**src/rtl/mem_arbiter.sv**
```systemverilog
// -----------------------------------------------------------------------------
// mem_arbiter
//
// Grants the single RAM port to either the instruction cache or the data
// cache. The data cache has priority, but it is never granted twice in a row
// while an instruction fill is pending. Each grant is bounded by a timeout;
// a timed-out grant spends one cycle in RECOVER and is then re-arbitrated.
//
// Ports:
//   CLK, nRST          clock, asynchronous active-low reset
//   iREN, iaddr        icache fill request / word address
//   iwait, iload       icache handshake (low on completion) / fill data
//   dREN, dWEN         dcache read / write request (write wins)
//   daddr, dstore      dcache word address / write data
//   dwait, dload       dcache handshake (low on completion) / read data
//   ramREN, ramWEN     RAM strobes
//   ramaddr, ramstore  RAM address / write data
//   ramload, ramstate  RAM read data / status (FREE, BUSY, ACCESS, ERROR)
//   timeouts           saturating count of timed-out grants
// -----------------------------------------------------------------------------
module mem_arbiter #(
  parameter int TIMEOUT = 64,
  parameter int CW      = 7
) (
  input  logic        CLK,
  input  logic        nRST,
  input  logic        iREN,
  input  logic [31:0] iaddr,
  output logic        iwait,
  output logic [31:0] iload,
  input  logic        dREN,
  input  logic        dWEN,
  input  logic [31:0] daddr,
  input  logic [31:0] dstore,
  output logic        dwait,
  output logic [31:0] dload,
  output logic        ramREN,
  output logic        ramWEN,
  output logic [31:0] ramaddr,
  output logic [31:0] ramstore,
  input  logic [31:0] ramload,
  input  logic [1:0]  ramstate,
  output logic [7:0]  timeouts
);

  localparam logic [1:0] S_IDLE    = 2'd0;
  localparam logic [1:0] S_IGNT    = 2'd1;
  localparam logic [1:0] S_DGNT    = 2'd2;
  localparam logic [1:0] S_RECOVER = 2'd3;

  localparam logic [1:0] RAM_ACCESS = 2'd2;

  logic [1:0]    state_q, state_d;
  logic          last_d_q, last_d_d;
  logic [CW-1:0] cnt_q, cnt_d;
  logic [7:0]    timeouts_q, timeouts_d;

  logic d_req;
  logic access;
  logic grant;
  logic req_held;

  // Data cache first, unless it was served last and a fill is waiting.
  function automatic logic [1:0] arbitrate(input logic d, input logic i, input logic ld);
    if (d && !(ld && i)) return S_DGNT;
    else if (i)          return S_IGNT;
    else                 return S_IDLE;
  endfunction

  assign d_req    = dREN | dWEN;
  assign access   = (ramstate == RAM_ACCESS);
  assign grant    = (state_q == S_IGNT) || (state_q == S_DGNT);
  assign req_held = (state_q == S_IGNT) ? iREN : d_req;

  assign iload    = ramload;
  assign dload    = ramload;
  assign timeouts = timeouts_q;

  // RAM port and handshakes. Strobes are gated by the live request so a
  // withdrawn request drops the strobe in the same cycle.
  always_comb begin
    ramREN   = 1'b0;
    ramWEN   = 1'b0;
    ramaddr  = '0;
    ramstore = '0;
    iwait    = 1'b1;
    dwait    = 1'b1;
    case (state_q)
      S_IGNT: begin
        ramaddr = iaddr;
        ramREN  = iREN;
        iwait   = !(iREN && access);
      end
      S_DGNT: begin
        ramaddr  = daddr;
        ramstore = dstore;
        ramWEN   = dWEN;
        ramREN   = dREN & ~dWEN;
        dwait    = !(d_req && access);
      end
      default: ;
    endcase
  end

  // Next-state logic. ERROR is deliberately handled like BUSY: only the
  // timeout path leaves a grant that never sees ACCESS.
  always_comb begin
    state_d    = state_q;
    last_d_d   = last_d_q;
    cnt_d      = cnt_q;
    timeouts_d = timeouts_q;
    if (!grant) begin
      state_d = arbitrate(d_req, iREN, last_d_q);
      cnt_d   = '0;
    end else if (!req_held) begin
      state_d = S_IDLE;
      cnt_d   = '0;
    end else if (access) begin
      // Arbitrate with the updated flag so back-to-back grants alternate.
      last_d_d = (state_q == S_DGNT);
      state_d  = arbitrate(d_req, iREN, last_d_d);
      cnt_d    = '0;
    end else if (cnt_q == CW'(TIMEOUT - 1)) begin
      state_d = S_RECOVER;
      cnt_d   = '0;
      if (timeouts_q != 8'hFF) timeouts_d = timeouts_q + 8'd1;
    end else begin
      cnt_d = cnt_q + 1'b1;
    end
  end

  always_ff @(posedge CLK or negedge nRST) begin
    if (!nRST) begin
      state_q    <= S_IDLE;
      last_d_q   <= 1'b0;
      cnt_q      <= '0;
      timeouts_q <= '0;
    end else begin
      state_q    <= state_d;
      last_d_q   <= last_d_d;
      cnt_q      <= cnt_d;
      timeouts_q <= timeouts_d;
    end
  end

endmodule

```
**config.mk**
```make
export PLATFORM = ihp-sg13g2
export DESIGN_NAME = mem_arbiter
export DESIGN_NICKNAME = d
export VERILOG_FILES = /design/src/rtl/mem_arbiter.sv
export SDC_FILE = /design/constraint.sdc
export NUM_CORES = 1
export LEC_CHECK = 0
export BUFFER_PORTS_ARGS = -buffer_cell sg13g2_buf_2
export CAP_MARGIN = 20
export CORE_ASPECT_RATIO = 0.5
export CORE_MARGIN = 20
export CORE_UTILIZATION = 30
export DETAILED_ROUTE_END_ITERATION = 8
export GPL_TIMING_DRIVEN = 0
export PLACE_DENSITY = 0.79
export SYNTH_ARGS = -nofsm -noshare
export SYNTH_HDL_FRONTEND = slang
export SYNTH_SLANG_ARGS = --single-unit
```
**constraint.sdc**
```tcl
create_clock -name CLK -period 1.1 [get_ports CLK]
set_input_delay 0.22 -clock CLK [delete_from_list [all_inputs] [get_ports CLK]]
set_output_delay 0.22 -clock CLK [all_outputs]
set_load 0.005 [all_outputs]
```
**ihp-sg13g2_excerpts/config.mk**
```make
# Excerpt of ihp-sg13g2/config.mk
# A value set with ?= is a default, which the design's own settings replace.
export DONT_USE_CELLS += \
sg13g2_lgcp_1 \
sg13g2_sighold \
sg13g2_slgcp_1 \
sg13g2_dfrbp_2
export CORE_MARGIN ?= 17.5
export PLACE_DENSITY ?= 0.65
export MIN_ROUTING_LAYER    ?= Metal2
export MAX_ROUTING_LAYER    ?= Metal5
```
**ihp-sg13g2_excerpts/tech.lef**
```lef
# Excerpt of ihp-sg13g2/lef/sg13g2_tech.lef
LAYER Metal1
  TYPE ROUTING ;
  DIRECTION HORIZONTAL ;
  PITCH 0.42 ;
  WIDTH 0.16 ;
END Metal1
LAYER Metal2
  TYPE ROUTING ;
  DIRECTION VERTICAL ;
  PITCH 0.48 ;
  WIDTH 0.20 ;
END Metal2
LAYER Metal3
  TYPE ROUTING ;
  DIRECTION HORIZONTAL ;
  PITCH 0.42 ;
  WIDTH 0.20 ;
END Metal3
LAYER Metal4
  TYPE ROUTING ;
  DIRECTION VERTICAL ;
  PITCH 0.48 ;
  WIDTH 0.20 ;
END Metal4
LAYER Metal5
  TYPE ROUTING ;
  DIRECTION HORIZONTAL ;
  PITCH 0.42 ;
  WIDTH 0.20 ;
END Metal5
# Excerpt of ihp-sg13g2/lef/sg13g2_stdcell.lef
SITE CoreSite
  CLASS CORE ;
  SIZE 0.48 BY 3.78 ;
END CoreSite
```
**ihp-sg13g2_excerpts/setRC.tcl**
```tcl
# Excerpt of ihp-sg13g2/setRC.tcl
# kohm/um and pF/um, for estimates until the routed wires are extracted.
set_layer_rc -layer Metal2 -resistance 2.53519E-03 -capacitance 1.69121E-04
set_layer_rc -layer Metal3 -resistance 1.54329E-03 -capacitance 1.82832E-04
set_layer_rc -layer Metal4 -resistance 6.31424E-04 -capacitance 1.66454E-04
set_layer_rc -layer Metal5 -resistance 6.84051E-04 -capacitance 8.57431E-05
set_wire_rc -signal -resistance 2.07259E-03 -capacitance 1.73072E-04
set_wire_rc -clock -resistance 2.48603E-03 -capacitance 1.44812E-04
```
**ihp-sg13g2_excerpts/cells.lib**
```liberty
/* An excerpt, not the whole library; the values are those that the flow read. Cells: for some kinds
   of gate, the type with the most instances after synthesis (run 1). It also covers part of the
   worst setup path after synthesis (run 1). Delay tables are given for some arcs of that path. The
   other tables are samples, cut to their first index points. Everything else is left out. */
/* ihp-sg13g2/lib/sg13g2_stdcell_typ_1p20V_25C.lib */
library (sg13g2_stdcell_typ_1p20V_25C) {
  delay_model : table_lookup;
  capacitive_load_unit (1,pf);
  leakage_power_unit : "1pW";
  time_unit : "1ns";
  voltage_unit : "1V";
  input_threshold_pct_fall : 50;
  input_threshold_pct_rise : 50;
  nom_temperature : 25;
  nom_voltage : 1.2;
  output_threshold_pct_fall : 50;
  output_threshold_pct_rise : 50;
  slew_lower_threshold_pct_fall : 20;
  slew_lower_threshold_pct_rise : 20;
  slew_upper_threshold_pct_fall : 80;
  slew_upper_threshold_pct_rise : 80;
  operating_conditions (sg13g2_stdcell_typ_1p20V_25C) {
    process : 1;
    temperature : 25;
    voltage : 1.2;
  }
  power_lut_template (POWER_7x7ds1) {
    variable_1 : input_transition_time;
    variable_2 : total_output_net_capacitance;
  }
  lu_table_template (TIMING_DELAY_7x7ds1) {
    variable_1 : input_net_transition;
    variable_2 : total_output_net_capacitance;
  }
  cell (sg13g2_a22oi_1) {
    area : 10.8486;
    cell_leakage_power : 138.865;
    pin (Y) {
      direction : "output";
      function : "!((A1*A2)+(B1*B2))";
      internal_power () {
        related_pin : "B2";
        rise_power (POWER_7x7ds1) {
          index_1 ("0.0186, 0.0966");
          index_2 ("0.001, 0.0234, 0.039");
          values ( \
            "0.00281697, 0.00308297, 0.00307013", \
            "0.0025287, 0.00283682, 0.00290259" \
          );
        }
      }
    }
    pin (A1) {
      direction : "input";
      capacitance : 0.00310361;
    }
    pin (A2) {
      direction : "input";
      capacitance : 0.00309569;
    }
    pin (B1) {
      direction : "input";
      capacitance : 0.00303787;
    }
    pin (B2) {
      direction : "input";
      capacitance : 0.00301539;
    }
  }
  cell (sg13g2_and2_1) {
    area : 9.072;
    cell_leakage_power : 137.61;
    pin (X) {
      direction : "output";
      function : "(A*B)";
    }
    pin (A) {
      direction : "input";
      capacitance : 0.00254256;
    }
    pin (B) {
      direction : "input";
      capacitance : 0.00253612;
    }
  }
  cell (sg13g2_buf_1) {
    area : 7.2576;
    cell_leakage_power : 110.317;
    pin (X) {
      direction : "output";
      function : "A";
      internal_power () {
        related_pin : "A";
        rise_power (POWER_7x7ds1) {
          index_1 ("0.0186, 0.0966");
          index_2 ("0.001, 0.0234, 0.039");
          values ( \
            "0.00571442, 0.00612442, 0.00611389", \
            "0.00544305, 0.00577911, 0.00585591" \
          );
        }
      }
    }
    pin (A) {
      direction : "input";
      capacitance : 0.00226339;
    }
  }
  cell (sg13g2_inv_1) {
    area : 5.4432;
    cell_leakage_power : 63.0032;
    pin (Y) {
      direction : "output";
      function : "!(A)";
    }
    pin (A) {
      direction : "input";
      capacitance : 0.00286745;
    }
  }
  cell (sg13g2_nand4_1) {
    area : 10.8864;
    pin (Y) {
      direction : "output";
      function : "!(A*B*C*D)";
      timing () {
        related_pin : "D";
        timing_sense : negative_unate;
        timing_type : combinational;
        cell_fall (TIMING_DELAY_7x7ds1) {
          index_1 ("0.0186, 0.0966, 0.174, 0.3294, 0.6408, 1.263, 2.5074");
          index_2 ("0.001, 0.0234, 0.039, 0.0648, 0.108, 0.18, 0.3");
          values ( \
            "0.0829563, 0.26089, 0.383439, 0.585524, 0.924268, 1.4886, 2.429", \
            "0.108794, 0.289985, 0.412895, 0.615797, 0.954387, 1.51909, 2.45905", \
            "0.1265, 0.313436, 0.436884, 0.639755, 0.978807, 1.54337, 2.48389", \
            "0.15249, 0.354015, 0.480567, 0.684932, 1.02435, 1.58912, 2.53059", \
            "0.187634, 0.422377, 0.557601, 0.77073, 1.11463, 1.68012, 2.62139", \
            "0.228723, 0.531543, 0.685669, 0.918641, 1.28188, 1.86062, 2.80524", \
            "0.284925, 0.693449, 0.885356, 1.15815, 1.56272, 2.18255, 3.1595" \
          );
        }
      }
    }
    pin (A) {
      direction : "input";
      capacitance : 0.00287103;
    }
    pin (B) {
      direction : "input";
      capacitance : 0.00301034;
    }
    pin (C) {
      direction : "input";
      capacitance : 0.00302907;
    }
    pin (D) {
      direction : "input";
      capacitance : 0.00299934;
    }
  }
  cell (sg13g2_or3_1) {
    area : 12.7008;
    pin (X) {
      direction : "output";
      function : "(A+B+C)";
      timing () {
        related_pin : "B";
        timing_sense : positive_unate;
        timing_type : combinational;
        cell_fall (TIMING_DELAY_7x7ds1) {
          index_1 ("0.0186, 0.0966, 0.174, 0.3294, 0.6408, 1.263, 2.5074");
          index_2 ("0.001, 0.0234, 0.039, 0.0648, 0.108, 0.18, 0.3");
          values ( \
            "0.128107, 0.203094, 0.240933, 0.300179, 0.396809, 0.556906, 0.823261", \
            "0.156272, 0.231527, 0.269774, 0.328907, 0.425563, 0.585704, 0.852069", \
            "0.177169, 0.254006, 0.292505, 0.351961, 0.448708, 0.608977, 0.87564", \
            "0.209146, 0.28931, 0.328312, 0.388304, 0.485781, 0.645965, 0.91237", \
            "0.253286, 0.340232, 0.380473, 0.440705, 0.538595, 0.699444, 0.966367", \
            "0.31122, 0.411361, 0.453286, 0.516435, 0.613602, 0.774322, 1.04102", \
            "0.38955, 0.50993, 0.557556, 0.623937, 0.725409, 0.886033, 1.15326" \
          );
        }
      }
    }
    pin (A) {
      direction : "input";
      capacitance : 0.00259423;
    }
    pin (B) {
      direction : "input";
      capacitance : 0.00252763;
    }
    pin (C) {
      direction : "input";
      capacitance : 0.00240308;
    }
  }
}
```
=== Cells and area after synthesis (run 1), for the excerpt's cell types ===
{| class="wikitable"
|+ Instances and area
! library cell !! number !! total area (µm²)
|-
| buf_1 || 77 || 558.8
|-
| and2_1 || 36 || 326.6
|-
| inv_1 || 36 || 196.0
|-
| a22oi_1 || 34 || 368.9
|-
| nand4_1 || 2 || 21.8
|-
| or3_1 || 1 || 12.7
|-
| other types (17) || 75 || 1469.7
|-
| total || 261 || 2954.4
|}

=== Worst setup path after synthesis (run 1), arc by arc ===
OpenSTA, ideal clock, no wires.

* Path type: register to register
* Launch clock arrival: 0.0000 ns

{| class="wikitable"
|+ Arc by arc
! library cell !! arc !! transitions !! slew at the input (ns) !! load capacitance (pF) !! cell delay (ns) !! arrival at the output (ns)
|-
| dfrbpq_1 || CLK to Q || rise to rise || 0.0000 || 0.0174 || 0.1951 || 0.1951
|-
| nand4_1 || B to Y || rise to fall || 0.0802 || 0.0131 || 0.1901 || 0.3852
|-
| or3_1 || B to X || fall to fall || 0.1800 || 0.0129 || 0.2192 || 0.6045
|-
| nor4_2 || D to Y || fall to rise || 0.0656 || 0.0207 || 0.1968 || 0.8013
|-
| nand4_1 || D to Y || rise to fall || 0.2342 || 0.0051 || 0.1715 || 0.9728
|-
| xnor2_1 || B to Y || fall to fall || 0.1058 || 0.0014 || 0.1082 || 1.0811
|}

* Arrival time: 1.0811 ns
* Data required time: 0.9773 ns
* Setup slack: -0.1038 ns

==> results.md, run 1 <==
* Core area at 9010 um2
* CTS max path bufs at 2
* # fillers at 424
* Cell count after synthesis at 261
* Die Wd at 180 um
* Hold Path Class: in -> async
* Final setup viols at 82
* Nets at 693
* Port Buffers at 242
* Number of vias per cell at 5.16
* # Taps at 0
* # rows at 17
* Post-synthesis cell type count at 23
* Share of cells above drive strength 1 at 53.5%
* YS warnings at 1
* WS Path Type: reg -> out
* Post-synth net total at 396
* Starting Density at 32.8%
* CP Data Required Time at 880 ps
* Mapped Area at 2960 um2
* Clock skew at 1.63 ps
* Peak Freq at 0.814 GHz
* Area grow syn2layout at 117%
* Largest area contributor in the netlist: dfrbpq_1
* Max-fanout violation count at 0
* Clk pin slew, worst setup/hold paths at 30 ps
* Startpoint types: flop
* I/O pins at 275
* Top cells by count, synth: 77 x buf_1, 36 x and2_1, 36 x inv_1, 34 x a22oi_1, 18 x dfrbpq_1
* Initial DRC Count at 130
* Synth Area per Inst at 11.3 um2
* Crit path max fanout at 6
* Clock sinks at 18
* DP Worst Slack at -413 ps
* WL/cell at 32.2 um
* Pleak at 235 nW
* RSZ-0062 raised after global routing: yes
* Hold slack at 289 ps
* Vias in the first global route at 2591
* Initial antenna violation count at 0
* Seq cells post-synth at 18
* Post-synthesis sequential area ratio at 29.8%
* Total wire length at 18.0 mm
* Ant diodes at 0
* Max-cap viol count at 0
* Slew margin rel. at 90.9%
* Ranking of synthesized cells by area: dfrbpq_1 30%, buf_1 19%, a22oi_1 12%
* Pre-Repair DR Iteration Count at 4
* Synth Flop Type: dfrbpq_1
* Fin crit period at 1230 ps
* Pin count of the biggest net entering global routing at 9
* Critical Path AT at 1010 ps
* Fin cells at 559
* First-pass GRT wire length at 24.0 mm
* Outcome: finished, violations left
* RD Place Congestion at 0.710
* CTS tree: built
* Placed cells at 517
* Transition time of the tightest slew-check pin at 228 ps
* Die area at 19900 um2
* Failing checks: negative setup slack
* CTS HTree Levels at 2
* Sequential cell area at 889 um2
* CTS Buf Count at 5
* Power density cells at 841 nW/um2
* Root buf cell: buf_8
* Clock Latency Late Sink at 140 ps
* Post-route ant nets at 0
* Final period util at 112%
* Overall routing resource usage at 11.2%
* Max Slew Vio Count at 0
* DRC at 0
* Multi-input logic area at 1370 um2
* Total number of vias at 2885
* Grt ovf at 0
* Worst Slack Setup Final at -128 ps
* Die H at 110 um
* Peak VDD IR at 0.00701 V
* Count leader, synth: buf_1
* HPWL Detailed at 14.9 mm
* TNS Setup at -4730 ps
* Share of the synthesized area in the top cell type at 29.8%
* Final hold violations at 0
* Worst setup EP type: output port
[report_power, final]
group / internal (mW) / switching, mW / total [mW]
Sequential: 1.00 / 0.0445 / 1.05
Combinational: 2.33 / 1.48 / 3.80
Clock: 0.350 / 0.182 / 0.532
Total: 3.68 / 1.70 / 5.38
[kinds of logic after synthesis]
kind of cell           synth area share [%]
AND/OR/NAND/NOR                        23.8
multiplexers                          0.614
buffers and inverters                  25.5
XOR/XNOR                               5.40
AO/OA/AOI/OAI                          14.8
flip-flops                             29.8
[critical path, stage by stage (launching register included)]
cell	delay, ps
dfrbpq_1	220
nor2b_2	160
buf_8	110
buf_1	90
buf_8	80
nand3_1	100
buf_2	120
[per-stage QoR]
stage	utilization, %	instance area (um2)	total power [mW]
global route	71.1	6400	5.63
CTS	66.8	6010	4.73
finish	71.1	6400	5.38
detailed placement	58.4	5260	3.25
global placement	57.3	5160	3.13
floorplan	-	2960	2.01
[routing by layer]
metal	vias to the layer above	wire (um)	track usage (%)	share of wire [%]
Metal4	0	962	0	5.3
Metal3	107	7090	16.2	39
Metal2	1390	9940	30.7	55
Metal5	-	0	0	0
Metal1	1388	-	-	-
[layout by cell type, fill, tap and decap left out, drive strengths merged, types with 4 or more instances in the layout]
cell type  netlist  final
a22oi           34     34
and2            36     36
buf             77    373
dfrbpq          18     18
inv             36     38
nand2            6      6
nand3            8      8
nor2             9      9
nor2b            5      5
xnor2            7      7
xor2             4      4
[sequential cells by signal (all words and copies together), names as in the netlist]
signal	flops
timeouts	8
state_q	2
last_d_q	1
cnt_q	7
[path summary, 6_finish.rpt]
| path | start | end | slack, ps | cells past startpoint |
|---|---|---|---|---|
| setup / recovery | state_q[0] | iwait | -130 | 6 |
| hold / removal | nRST | state_q[0] | 290 | 1 |
| setup reg to reg | state_q[0] | last_d_q | -120 | 10 |
| hold reg to reg | timeouts[7] | timeouts[7] | 310 | 1 |
| max in group asynchronous | nRST | timeouts[1] | 260 | 3 |
| min in group CLK | timeouts[7] | timeouts[7] | 310 | 1 |
[final cells by class]
cell class,count,area share (%)
Clock buffer,6,1.95
Inverter,36,3.06
Buffer,75,12.3
Sequential cell,18,13.9
Multi-Input combinational cell,130,21.3
Clock inverter,2,0.170
Timing Repair Buffer,292,47.3
[repair_timing]
action	4_1_cts	5_1_grt
pin swaps	29	44
setup endpoints to repair	84	86
setup buffers	22	16
hold buffers	0	0
gates resized for setup	64	30
No activity file was read; power rests on OpenSTA's default activity.
==> run 2: changes to the inputs <==
==> constraint.sdc (replaced) <==
create_clock -name CLK -period 1.1 [get_ports CLK]
set_input_delay 0.11 -clock CLK [delete_from_list [all_inputs] [get_ports CLK]]
set_output_delay 0.11 -clock CLK [all_outputs]
set_load 0.005 [all_outputs]
==> results.md, run 2 (synthesis gave the netlist of run 1 again) <==
* Outcome: finished, violations left
* Slew margin rel. at 91.3%
* Crit path max-delay family: simple AND/OR/NAND/NOR gates
* Worst Slack Setup Final at -89.2 ps
* Clk pin slew, worst setup/hold paths at 30 ps
* WL/cell at 31.7 um
* Most frequent cells in the layout: 253 x buf_2, 84 x buf_1, 38 x inv_1
* Fin crit period at 1190 ps
* Crit path max fanout at 3
* Register share of total power at 21.3%
* Initial antenna violation count at 0
* Int Power at 3.31 mW
* Initial DRC Count at 135
* # rows at 17
* Crit path top cell by count: buf_2
* Reg-to-reg setup timing slack at -90 ps
* Root buf cell: buf_8
* Final setup viols at 57
* Port Buffers at 242
* CTS tree: built
* Pre-Repair DR Iteration Count at 5
* WL Metal2 at 9.98 mm
* CTS Buf Count at 5
* CTS max path bufs at 2
* Ant diodes at 0
* Failing checks: negative setup slack
* Grt ovf at 0
* Crit path buf inv count at 3
* Placed Area at 5260 um2
* HPWL Detailed at 14.9 mm
* Pleak at 242 nW
* Peak VDD IR at 0.0107 V
* Overall routing resource usage at 10.9%
* Fin cells at 550
* Vias in the first global route at 2552
* WL Metal3 at 6.97 mm
* Worst setup EP type: flop
* Net Sw Frac at 32.5%
* DRC at 0
* Hold_buf cts at 0
* Design Area, Final at 6070 um2
* Clock sinks at 18
* Peak Freq at 0.841 GHz
* Die Wd at 180 um
* Share of cells above drive strength 1 at 53.1%
* Hold Path Class: in -> async
* Transition time of the tightest slew-check pin at 219 ps
* CP Data Required Time at 1120 ps
* Final hold violations at 0
* Core area at 9010 um2
* Power density cells at 807 nW/um2
* Most common cell after layout, fill and taps aside: buf_2
* CP cell instances: nor2b_2, buf_2, buf_8, a22oi_1, nor4_2, buf_2, nand3_1, xnor2_1
* Net Sw Power at 1.59 mW
* Max-cap viol count at 0
* Metal4 WL at 466 um
* Die area at 19900 um2
* Total number of vias at 2748
* Placed cells at 517
* Largest register FFs at 8
* Starting Density at 32.8%
* Startpoint types: flop
* Max Slew Vio Count at 0
* CP max-delay cell: nor4_2
* DP Worst Slack at -303 ps
* Critical Path AT at 1210 ps
* WS Path Type: reg -> reg
* Final period util at 108%
* Clock group share of total power at 10.9%
* RD Place Congestion at 0.710
* Clock Latency Late Sink at 140 ps
* # Taps at 0
* I/O pins at 275
* Clock skew at 1.59 ps
* Area grow syn2layout at 105%
* Comb pwr share at 67.9%
* Post-route ant nets at 0
* Nets at 684
* First-pass GRT wire length at 23.2 mm
* Total wire length at 17.4 mm
* TNS Setup at -2720 ps
* Number of vias per cell at 5.00
* Max-fanout violation count at 0
* Pin count of the biggest net entering global routing at 9
* RSZ-0062 raised after global routing: yes
* CTS HTree Levels at 2
* Die H at 110 um
* Worst path max stage delay at 200 ps
[run 2: metal layers]
layer / track usage (%) / vias up / share of wire (%)
Metal5: 0 / - / 0.023
Metal4: 0 / 2 / 2.7
Metal3: 16.1 / 95 / 40
Metal2: 29.4 / 1285 / 57
Metal1: - / 1366 / -
[run 2: area by class of cell]
cell class / instances / area [um2]
Clock buffer: 6 / 125
Buffer: 74 / 679
Fill cell: 469 / 2940
Sequential cell: 18 / 891
Inverter: 36 / 196
Multi-Input combinational cell: 130 / 1340
Clock inverter: 2 / 10.9
Timing Repair Buffer: 284 / 2830
[run 2: power groups by stage]
stage	clock network, mW	registers (mW)	logic, mW
floorplan	0	1.04	0.966
global placement	0	1.06	2.07
detailed placement	0	1.06	2.20
CTS	0.534	1.03	2.88
global route	0.558	1.04	3.53
finish	0.532	1.04	3.32
[run 2: worst paths after layout]
check | from | end | cells after the start
worst max-delay path | state_q[1] | timeouts[5] | 8
max in group asynchronous | nRST | timeouts[1] | 3
worst min register to register | timeouts[2] | timeouts[2] | 1
worst max register to register | state_q[1] | timeouts[5] | 8
min in group CLK | iREN | state_q[1] | 4
worst min-delay path | nRST | cnt_q[4] | 1
[run 2: stage by stage]
step | power (mW) | hold WS [ps] | util, %
3_5_place_dp | 3.25 | 271 | 58.4
3_3_place_gp | 3.13 | 266 | 57.3
2_1_floorplan | 2.01 | 207 | -
6_report | 4.90 | 179 | 67.4
4_1_cts | 4.45 | 176 | 64.7
5_1_grt | 5.13 | 176 | 67.4
[run 2: timing repair]
item / CTS / global route
endpoints found under the setup margin: 82 / 75
resized for setup: 48 / 27
setup buffers: 19 / 10
pin swaps: 8 / 14
==> run 3: changes to the inputs <==
==> constraint.sdc (replaced) <==
create_clock -name CLK -period 1.06 [get_ports CLK]
set_input_delay 0.106 -clock CLK [delete_from_list [all_inputs] [get_ports CLK]]
set_output_delay 0.106 -clock CLK [all_outputs]
set_load 0.005 [all_outputs]
==> results.md, run 3 (synthesis gave the netlist of run 1 again) <==
* Outcome: finished, violations left
* Failing checks: negative setup slack
* Overall routing resource usage at 11.1%
* Max-fanout violation count at 0
* Share of cells above drive strength 1 at 53.4%
* RSZ-0062 raised after global routing: yes
* Root buf cell: buf_8
* WS Path Type: reg -> reg
* Worst Slack Setup Final at -132 ps
* Initial DRC Count at 158
* Largest register FFs at 8
* HPWL Detailed at 14.9 mm
* Net Sw Power at 1.69 mW
* Critical Path AT at 1210 ps
* Final core utilization at 69.0%
* DRC at 0
* Pin count of the biggest net entering global routing at 9
* Final hold violations at 0
* Core area at 9010 um2
* Crit path max fanout at 5
* Number of vias per cell at 5.14
* Max-cap viol count at 0
* CTS tree: built
* Power density cells at 854 nW/um2
* Hold Path Class: in -> async
* Int Power at 3.62 mW
* Comb pwr share at 69.4%
* Port Buffers at 242
* Transition time of the tightest slew-check pin at 238 ps
* Multi-input logic area at 1360 um2
* Vias in the first global route at 2582
* Clock sinks at 18
* Fin crit period at 1190 ps
* # rows at 17
* Most common cell after layout, fill and taps aside: buf_2
* Initial antenna violation count at 0
* Total number of vias at 2838
* First-pass GRT wire length at 23.6 mm
* Final setup viols at 78
* Total wire length at 17.6 mm
* Max Slew Vio Count at 0
* # fillers at 447
* CP Data Required Time at 1080 ps
* Peak Freq at 0.839 GHz
* Die Wd at 180 um
* Sequential cell area at 889 um2
* RD Place Congestion at 0.710
* Clock group share of total power at 10.3%
* Die H at 110 um
* CTS Buf Count at 5
* CTS HTree Levels at 2
* Startpoint types: flop
* Clock skew at 1.90 ps
* WL/cell at 31.9 um
* Grt ovf at 0
* Slew margin rel. at 90.5%
* Area grow syn2layout at 110%
* Register share of total power at 20.3%
* Worst setup EP type: flop
* Peak VDD IR at 0.0162 V
* CTS max path bufs at 2
* Ant diodes at 0
* # Taps at 0
* Final period util at 112%
* Die area at 19900 um2
* Worst R2R Path Depth at 7
* Clk pin slew, worst setup/hold paths at 30 ps
* Post-route ant nets at 0
* Net Sw Frac at 31.9%
* I/O pins at 275
* Hold_buf cts at 0
* Nets at 686
* Starting Density at 32.8%
* Most frequent cells in the layout: 249 x buf_2, 87 x buf_1, 37 x inv_1
* Pre-Repair DR Iteration Count at 4
* Pleak at 239 nW
* Clock Latency Late Sink at 140 ps
* Tot Pwr at 5.31 mW
run 3: cell types whose count changed in the layout (fill, tap and decap cells not counted):
cell      delta
buf_16       +4
buf_2        -4
nor2_1       -4
nor2_2       +4
buf_1        +3
buf_8        -2
buf_4        +1
dfrbpq_1     +1
dfrbpq_2     -1
inv_1        -1
inv_2        +1
run 3: final timing paths:
path                            startpoint  slack (ps)           to
worst min-delay path                  nRST         180   state_q[0]
worst min register to register    cnt_q[6]         300     cnt_q[6]
worst max-delay path            state_q[0]        -130  timeouts[5]
worst max register to register  state_q[0]        -130  timeouts[5]
min in group CLK                      iREN         220   state_q[1]
max in group asynchronous             nRST         320  timeouts[1]
run 3: area by class of cell:
class	count	area share (%)
plain buffers	75	12.2
clock buffers	6	2.01
clock inverters	2	0.175
inverters	36	3.18
multi-input cells	130	21.8
flip-flops and latches	18	14.3
repair buffers	285	46.3
run 3: layer usage:
layer	GRT usage [%]	vias up	share of wire, %	wire (um)
Metal1	-	1373	-	-
Metal2	30.2	1349	54	9580
Metal3	16.2	116	40	7020
Metal4	0	0	5.6	980
Metal5	0	-	0	0
run 3: power by group through the flow:
stage | clock network, mW | logic [mW] | registers [mW]
after floorplan | 0 | 1.00 | 1.08
after global placement | 0 | 2.15 | 1.10
after detailed placement | 0 | 2.28 | 1.10
after CTS | 0.554 | 3.28 | 1.07
after global routing | 0.579 | 3.91 | 1.08
final | 0.549 | 3.68 | 1.08
run 3: critical path, stage by stage, from the launching register on:
cell and delay [ps]:
dfrbpq_1 210, nor2b_2 160, buf_8 100, a22oi_1 90, nor4_2 200, buf_2 120, nand3_1 80, xnor2_1 110
run 3: timing repair:
item | CTS | global route
pin swaps | 39 | 11
gates resized for setup | 65 | 19
setup endpoints to repair | 83 | 84
hold endpoints to repair | 0 | 0
setup buffers | 21 | 9
run 3: per-stage QoR:
step | hold slack [ps] | setup WS, ps | TNS (ps) | instances | cell area (um2)
global route | 172 | -203 | -10130 | 552 | 6220
finish | 175 | -132 | -5960 | 552 | 6220
floorplan | 203 | -121 | -390 | 261 | 2960
detailed placement | 271 | -340 | -15320 | 517 | 5260
global placement | 266 | -286 | -6500 | 503 | 5160
CTS | 172 | -82.3 | -1480 | 544 | 6010
